==> config.mk <==
export PLATFORM = asap7
export DESIGN_NAME = branch_unit
export DESIGN_NICKNAME = d
export VERILOG_FILES = /design/src/rtl/branch_unit.sv
export SDC_FILE = /design/constraint.sdc
export NUM_CORES = 1
export LEC_CHECK = 0
export BUFFER_PORTS_ARGS = -buffer_cell BUFx4_ASAP7_75t_R
export CAP_MARGIN = 20
export CORE_UTILIZATION = 45
export CORNER = WC
export DETAILED_ROUTE_END_ITERATION = 8
export GPL_ROUTABILITY_DRIVEN = 0
export HOLD_SLACK_MARGIN = 5.0
export MAX_ROUTING_LAYER = M5
export PLACE_DENSITY = 0.9
export SLEW_MARGIN = 20
export SYNTH_ARGS = -nofsm -noshare
export SYNTH_HDL_FRONTEND = slang
export SYNTH_SLANG_ARGS = --single-unit
==> constraint.sdc <==
# times in ps, capacitances in fF
create_clock -name clk -period 960 [get_ports clk]
set_input_delay 96 -clock clk [delete_from_list [all_inputs] [get_ports clk]]
set_output_delay 96 -clock clk [all_outputs]
set_load 2 [all_outputs]
==> src/rtl/branch_unit.sv <==
// -----------------------------------------------------------------------------
// branch_unit
//   Branch/jump resolution for the single-cycle MIPS-style CPU. Resolves the
//   decoded branch control against the register-file operands and produces
//   registered taken flags, the byte offset of a taken conditional branch and
//   the absolute target of an unconditional jump. Outputs feed PC-select.
//
// Ports
//   clk          in   1   system clock, outputs update on the rising edge
//   reset        in   1   asynchronous active-high reset, clears all outputs
//   ctrl         in   2   0=none, 1=BEQ, 2=J, 3=BNE
//   pc_h4        in   4   PC[31:28] of PC+4, upper bits of the jump target
//   im_offset    in  16   signed branch immediate, in words
//   instr_index  in  26   jump instruction index field
//   inum1        in  32   first comparison operand (rs)
//   inum2        in  32   second comparison operand (rt)
//   _branch      out  1   conditional branch taken
//   _offset      out 32   sign_extend(im_offset) << 2 when taken, else 0
//   _jump        out  1   unconditional jump taken
//   _target      out 32   {pc_h4, instr_index, 2'b00} when jumping, else 0
// -----------------------------------------------------------------------------
module branch_unit (
   input  logic        clk,
   input  logic        reset,
   input  logic [1:0]  ctrl,
   input  logic [3:0]  pc_h4,
   input  logic [15:0] im_offset,
   input  logic [25:0] instr_index,
   input  logic [31:0] inum1,
   input  logic [31:0] inum2,
   output logic        _branch,
   output logic [31:0] _offset,
   output logic        _jump,
   output logic [31:0] _target
);

   typedef enum logic [1:0] {
      OP_NONE = 2'd0,
      OP_BEQ  = 2'd1,
      OP_J    = 2'd2,
      OP_BNE  = 2'd3
   } op_e;

   op_e         op;
   logic        operands_equal;
   logic [31:0] branch_offset;
   logic [31:0] jump_target;

   logic        branch_nxt;
   logic [31:0] offset_nxt;
   logic        jump_nxt;
   logic [31:0] target_nxt;

   assign op             = op_e'(ctrl);
   assign operands_equal = (inum1 == inum2);
   assign branch_offset  = {{14{im_offset[15]}}, im_offset, 2'b00};
   assign jump_target    = {pc_h4, instr_index, 2'b00};

   // Only the fields that the selected operation uses are routed to the
   // next-state values, so X on the unused inputs never reaches the outputs.
   always_comb begin
      branch_nxt = 1'b0;
      offset_nxt = '0;
      jump_nxt   = 1'b0;
      target_nxt = '0;
      case (op)
         OP_BEQ: begin
            if (operands_equal) begin
               branch_nxt = 1'b1;
               offset_nxt = branch_offset;
            end
         end
         OP_BNE: begin
            if (!operands_equal) begin
               branch_nxt = 1'b1;
               offset_nxt = branch_offset;
            end
         end
         OP_J: begin
            jump_nxt   = 1'b1;
            target_nxt = jump_target;
         end
         default: begin
            branch_nxt = 1'b0;
         end
      endcase
   end

   always_ff @(posedge clk or posedge reset) begin
      if (reset) begin
         _branch <= 1'b0;
         _offset <= '0;
         _jump   <= 1'b0;
         _target <= '0;
      end else begin
         _branch <= branch_nxt;
         _offset <= offset_nxt;
         _jump   <= jump_nxt;
         _target <= target_nxt;
      end
   end

endmodule

==> results.ini, run 1 <==
[clock_network]
cts.repair_timing.setup_buffer_count=0
cts_tree=built
cts_sinks=48
post_cts_resized=0
cts_buffer_depth=2
clk_pin_slew_worst_paths_ps=67
hold_buffers=0
cts_max_level=2
root_buffer=BUFx2
cts_buffers=5

[global_route]
grt_max_degree=34
grtUsagem3_pct=17.28
gr-usage-m2_pct=14.55
grt_remaining_overflow=0
grt_pass1_vias=3021
grt_pass1_wl_um=1360
grt_use_total_pct=11.21
grtUsagem4_pct=5.204
grt_busiest_layer=M3

[worst_setup_path]
crit_chain=INVx1 > BUFx4
crit_arrival_ps=326
critPathCaptureType=primary output
crit_start=_offset[30]
crit_slowest_cell=DFFASRHQNx1
cpPeakStageDelay_ps=98
crit_fanout=15
criticalPathCategory=reg -> out
critPathCapture=_offset[29]
cp-start-kind=flip-flop
cp.required_ps=864

[cells_and_area]
drive_gt1_share_pct=56.32
fin_nets=564
fillers=444
n_antenna_cell=0
fin_cells=519
area_delta_synth_final_pct=48.80

[floorplanning]
die_y_um=11.31
die_width_um=11.31
row_count=34
die_area_um2=127.8
initial_core_util_pct=45.99
pin_count=180
coreArea_um2=84.77

[synth]
yosysWarnings=1
synth_area_um2=38.99
synth_cell_types=19
post_synth.cell_area_avg_um2=0.1505
synth-seq-area-share_pct=46.67
ys_ff_latch=48
netlist_instances=259

[sta]
max_freq_mhz=2371
hold_viol=0
tightest_slew_ps=176.9
rsz0062_at_grt=no
fin_tns_setup_ps=0
min_period_over_period_pct=43.93
period_minus_slack_ps=421.8
slew_viol_final=0
setup_viol=0
slew_headroom_pct=44.70
setup_slack_ps=538.2

[power]
powerDensity_nw_per_um2=1472
ir_drop_v=0.0005257
power_frac_seq_pct=37.1
power.total_w=0.00008541
p_switching_w=0.00002525
intPower_w=0.00005947
pwr-share-clk_pct=26.5
switching_share_pct=29.56
comb_power_share_pct=36.4
p_leak_nw=689.3

[place]
dpl.hpwl_um=789.4
placed_cells=511
place_ws_ps=498.6
portBuffers=175

[drt]
via_per_inst=5.322
ant_nets=0
routedWlPerCell_um=1.696
drc=0
vias=2762
drtIter0Drc=66
drt_first_pass_iters=3
wirelength_um=880

[job]
drv_cap=0

[run_status]
status=finished, final reports clean

[min_path]
hp-class=in -> reg

[placed cells by master, fill, tap and decap left out]
cell / instances
NAND2x1: 2
XOR2x1: 1
AND5x2: 1
INVx3: 1
AND2x2: 2
INVx2: 1
OR4x1: 5
XOR2x2: 15
AND3x1: 30
OA21x2: 1
BUFx10: 1
OA31x2: 1
TIEHIx1: 48
BUFx4: 175
INVx1: 50
OA211x2: 16
TIELOx1: 4
BUFx2: 8
AND4x1: 9
XNOR2x2: 32
DFFASRHQNx1: 48
[layer usage]
metal  routed length [µm]  share of wire, %
M7                      0                 0
M6                      0                 0
M5                     98                11
M4                    122                14
M3                    406                46
M2                    253                29
[flip-flops by register name, summed over array words and instances (netlist names)]
name / flops
_target: 30
_offset: 16
_jump: 1
_branch: 1
[Yosys cell counts]
| library cell | count | area, µm² |
|---|---|---|
| AND2x2 | 2 | 0.1750 |
| AND3x1 | 30 | 2.624 |
| AND4x1 | 9 | 0.9185 |
| AND5x2 | 1 | 0.2916 |
| BUFx2 | 32 | 2.333 |
| BUFx3 | 1 | 0.08748 |
| BUFx6f | 10 | 1.458 |
| DFFASRHQNx1 | 48 | 18.20 |
| INVx1 | 51 | 2.231 |
| NAND2x1 | 2 | 0.1750 |
| OA211x2 | 16 | 1.866 |
| OA21x2 | 1 | 0.1021 |
| OA31x2 | 1 | 0.2187 |
| OR4x1 | 5 | 0.5103 |
| TIEHIx1 | 1 | 0.04374 |
| TIELOx1 | 1 | 0.04374 |
| XNOR2x2 | 32 | 5.132 |
| XOR2x1 | 1 | 0.1750 |
| XOR2x2 | 15 | 2.406 |
[worst min-delay path by stage]
stage / from / slack (ps) / end / cells past startpoint
after global routing: instr_index[10] / 28 / _target[12] / 2
final: instr_index[4] / 34 / _target[6] / 2
after CTS: instr_index[4] / 33 / _target[6] / 2
after detailed placement: instr_index[1] / 138 / _target[3] / 2
after floorplan: ctrl[1] / 97 / _target[13] / 1
after global placement: instr_index[9] / 137 / _target[11] / 2
[power by group through the flow]
stage           logic, W  registers (W)  clock network (W)
4_1_cts        0.0000312      0.0000317          0.0000229
2_1_floorplan  0.0000171      0.0000326                  0
3_3_place_gp   0.0000307      0.0000326                  0
5_1_grt        0.0000324      0.0000318          0.0000241
6_report       0.0000311      0.0000317          0.0000227
3_5_place_dp   0.0000312      0.0000327                  0
[kinds of logic after synthesis]
logic type | share of synthesized area (%)
AOI/OAI and AO/OA | 5.610
xor gates and xnor gates | 19.78
buffers and inverters | 15.67
DFF | 46.67
other | 0.2244
and+or+nand+nor | 12.04
[metrics by stage]
stage / instance area, µm² / hold slack (ps) / utilization [%]
after floorplan: 41.17 / 96.62 / -
after global placement: 57.30 / 137.3 / 67.60
after detailed placement: 57.30 / 137.7 / 67.60
after CTS: 58.01 / 33.39 / 68.44
after global routing: 58.01 / 27.73 / 68.44
final: 58.01 / 34.36 / 68.44
[critical path, delay by kind of cell (launching register included)]
family | cells | cell delay, ps
buffers and inverters | 2 | 142
flip-flops | 1 | 98
[final cells by class]
class	count	area (µm²)	area share, %
Sequential cell	48	18.20	31.36
Timing Repair Buffer	177	18.01	31.04
Multi-Input combinational cell	115	14.59	25.16
Tie cell	52	2.274	3.921
Inverter	51	2.245	3.870
Tap cell	68	1.983	3.418
Clock buffer	7	0.6415	1.106
Clock inverter	1	0.07290	0.1257
(Power assumes the default switching activity.)
==> run 2, diff against run 1 <==
==> constraint.sdc (replaced) <==
# times in ps, capacitances in fF
create_clock -name clk -period 435 [get_ports clk]
set_input_delay 43.5 -clock clk [delete_from_list [all_inputs] [get_ports clk]]
set_output_delay 43.5 -clock clk [all_outputs]
set_load 2 [all_outputs]
==> results.ini, run 2 (synthesized netlist as in run 1, its figures left out) <==
[sta]
hold_viol=0
slew_viol_final=0
period_minus_slack_ps=367.9
min_period_over_period_pct=84.59
setup_viol=0
tightest_slew_ps=178.2
fin_tns_setup_ps=0
hold_slack_ps=11.13
setup_slack_ps=67.05
max_freq_mhz=2718
rsz0062_at_grt=no
slew_headroom_pct=44.31

[power]
p_leak_nw=734.8
ir_drop_v=0.001286
powerDensity_nw_per_um2=3152

[worst_setup_path]
crit_fanout=15
crit_arrival_ps=324
criticalPathCategory=reg -> out
critPathCaptureType=primary output
cp.required_ps=392
cp-start-kind=flip-flop

[global_route]
grt_max_degree=34
grt_pass1_wl_um=1443
grt_remaining_overflow=0
grt_pass1_vias=3238
grt_use_total_pct=11.77

[cells_and_area]
fin_nets=611
n_antenna_cell=0
drive_gt1_share_pct=60.44
fin_cells=566
area_delta_synth_final_pct=57.70
top_regs=_target (30), _offset (16)
largest_register=_target
layout_common_cells=BUFx4, BUFx2, INVx1
post-route-cell-area_um2=61.48
final_common_cell=BUFx4
largest_register_ffs=30

[run_status]
status=finished, final reports clean

[drt]
vias=3015
ant_nets=0
wirelength_um=946
routedWlPerCell_um=1.671
drc=0
drtIter0Drc=54
via_per_inst=5.327
drt_first_pass_iters=3

[place]
portBuffers=175
place_ws_ps=25.10
dpl.hpwl_um=768.4
placed_cells=511
place_area_um2=57.34

[clock_network]
cts_sinks=48
root_buffer=BUFx2
clk_pin_slew_worst_paths_ps=65
cts_buffers=5
cts_max_level=2
cts_tree=built
cts_buffer_depth=2

[floorplanning]
die_y_um=11.31
coreArea_um2=84.77
die_area_um2=127.8
row_count=34
die_width_um=11.31
initial_core_util_pct=45.99
pin_count=180

[min_path]
hp-class=in -> reg

[job]
drv_cap=0

run 2: changes by cell type in the layout (fill, tap and decap cells not counted), sizes merged:
cell	before	now
BUF	184	231
run 2: critical path, stage by stage (launching register included):
cell and delay, ps:
DFFASRHQNx1 98, INVx1 71, BUFx4 71
run 2: worst paths after layout:
| path | from | slack (ps) | depth (start not counted) | to |
|---|---|---|---|---|
| worst max-delay path | _offset[30] | 67 | 2 | _offset[29] |
| worst min-delay path | instr_index[15] | 11 | 3 | _target[17] |
| max in group asynchronous | reset | 258 | 4 | _target[28] |
| min in group asynchronous | reset | 30 | 3 | _target[14] |
run 2: final cells by class:
type | instances | area [µm²]
fill | 389 | 23.28
timing repair buffer | 224 | 21.48
sequential | 48 | 18.20
multi-input combinational | 115 | 14.59
tie | 52 | 2.274
inverter | 51 | 2.245
tap | 68 | 1.983
clock buffer | 7 | 0.6415
clock inverter | 1 | 0.07290
run 2: report_power, final:
group          internal (W)  total [W]  switching (W)
Combinational     0.0000477  0.0000741      0.0000258
Clock             0.0000194  0.0000499      0.0000305
Sequential        0.0000686  0.0000698     0.00000115
run 2: what timing repair did:
action | in CTS | in global routing
setup buffers | 0 | 0
hold buffers | 32 | 15
endpoints found under the hold margin | 35 | 15
gates resized for setup | 0 | 0
run 2: layer usage:
metal | share of wire [%] | up-vias | global-route usage (%) | wire (µm)
M1 | - | 1199 | - | -
M2 | 28 | 1471 | 15.46 | 262
M3 | 50 | 259 | 18.76 | 469
M4 | 13 | 86 | 5.236 | 127
M5 | 9.2 | 0 | 5.063 | 87
M6 | 0 | 0 | - | 0
M7 | 0 | - | - | 0
run 2: through the flow:
stage	total power, W	util (%)
after global placement	0.0001391	67.65
final	0.0001938	72.53
after detailed placement	0.0001401	67.65
after CTS	0.0001924	71.24
after global routing	0.0002008	72.53
after floorplan	0.0001091	-
==> run 3, diff against run 2 <==
==> constraint.sdc (replaced) <==
# times in ps, capacitances in fF
create_clock -name clk -period 350 [get_ports clk]
set_input_delay 35 -clock clk [delete_from_list [all_inputs] [get_ports clk]]
set_output_delay 35 -clock clk [all_outputs]
set_load 2 [all_outputs]
==> results.ini, run 3 (synthesized netlist as in run 1, its figures left out) <==
[job]
drv_cap=0

[global_route]
grt_use_total_pct=12.38
grt_max_degree=32
grt_pass1_wl_um=1532
grt_pass1_vias=3480
grt_remaining_overflow=0

[clock_network]
cts_buffers=5
clk_pin_slew_worst_paths_ps=66
cts_sinks=48
root_buffer=BUFx2
cts.repair_timing.setup_buffer_count=0
cts_max_level=2
cts_buffer_depth=2
cts_tree=built

[min_path]
hp-class=in -> async

[place]
place_area_um2=57.66
place_ws_ps=-45.37
portBuffers=175
placed_cells=515
dpl.hpwl_um=775.7

[cells_and_area]
layout_common_cells=BUFx4, BUFx2, INVx1
largest_register_ffs=30
top_regs=_target (30), _offset (16)
area_delta_synth_final_pct=64.36
fin_cells=601
fin_nets=646
final_common_cell=BUFx4
fin_util_pct=75.59
drive_gt1_share_pct=63.23
largest_register=_target
post-route-cell-area_um2=64.08
n_antenna_cell=0

[worst_setup_path]
cp-start-kind=flip-flop
critPathCaptureType=primary output
criticalPathCategory=reg -> out
crit_arrival_ps=295
crit_fanout=15
cp.required_ps=315

[drt]
routedWlPerCell_um=1.626
vias=3163
drtIter0Drc=137
ant_nets=0
wirelength_um=977
drt_first_pass_iters=2
via_per_inst=5.263
drc=0

[power]
p_switching_w=0.00007387
intPower_w=0.0001701
power_frac_seq_pct=35.5
ir_drop_v=0.001650
pwr-share-clk_pct=24.8
switching_share_pct=30.18
comb_power_share_pct=39.7
powerDensity_nw_per_um2=3820
p_leak_nw=771.1

[sta]
setup_viol=0
slew_viol_final=0
slew_headroom_pct=47.44
max_freq_mhz=3033
rsz0062_at_grt=no
setup_slack_ps=20.25
tightest_slew_ps=168.2
period_minus_slack_ps=329.8
hold_slack_ps=19.65
min_period_over_period_pct=94.22
hold_viol=0

[floorplanning]
die_area_um2=127.8
pin_count=180
die_width_um=11.31
initial_core_util_pct=45.99
die_y_um=11.31
row_count=34
coreArea_um2=84.77

[run_status]
status=finished, final reports clean

## run 3: cell count changes in the layout (fill, tap and decap cells not counted), sizes merged
cell	before	now
BUF	231	265
INV	52	53
## run 3: power groups by stage
stage               logic (W)  clock network [W]  registers, W
floorplan           0.0000462                  0     0.0000893
global placement    0.0000839                  0     0.0000893
detailed placement  0.0000853                  0     0.0000895
CTS                 0.0000967          0.0000615     0.0000869
global route         0.000102          0.0000652     0.0000871
finish              0.0000972          0.0000606     0.0000869
## run 3: final timing paths
kind                        startpoint     endpoint  slack (ps)  cells past startpoint
max                        _offset[30]  _offset[28]          20                      2
min                              reset  _target[13]          20                      3
max in group asynchronous        reset   _offset[5]         205                      4
min in group clk               ctrl[0]      _branch          21                      3
## run 3: through the flow
stage	setup TNS (ps)	power [W]
after floorplan	-101.8	0.0001355
after global placement	-674.0	0.0001732
after detailed placement	-733.9	0.0001748
after CTS	0	0.0002450
after global routing	0	0.0002538
final	0	0.0002448
## run 3: layout make-up
type	count	area, µm²
clock buffers	6	0.5395
fillers	357	20.69
clock inverters	2	0.1750
tie cells	52	2.274
inverters	51	2.260
well taps	68	1.983
multi-input cells	115	14.59
flip-flops and latches	48	18.20
repair buffers	259	24.06
## run 3: layer usage
layer,wire (µm),GRT usage (%),vias to the layer above
M2,275,16.05,1556
M4,118,4.626,89
M7,0,-,-
M3,494,20.79,250
M6,0,-,0
M5,89,5.030,0
M1,-,-,1268
## run 3: repair_timing
action / in CTS / in global routing
hold buffers: 76 / 2
endpoints found under the setup margin: 15 / 0
endpoints found under the hold margin: 69 / 2
gates resized for setup: 1 / 0
## run 3: critical path, cell delays in order (launching register included)
cell and delay (ps):
DFFASRHQNx1 109, INVx2 46, BUFx4 55
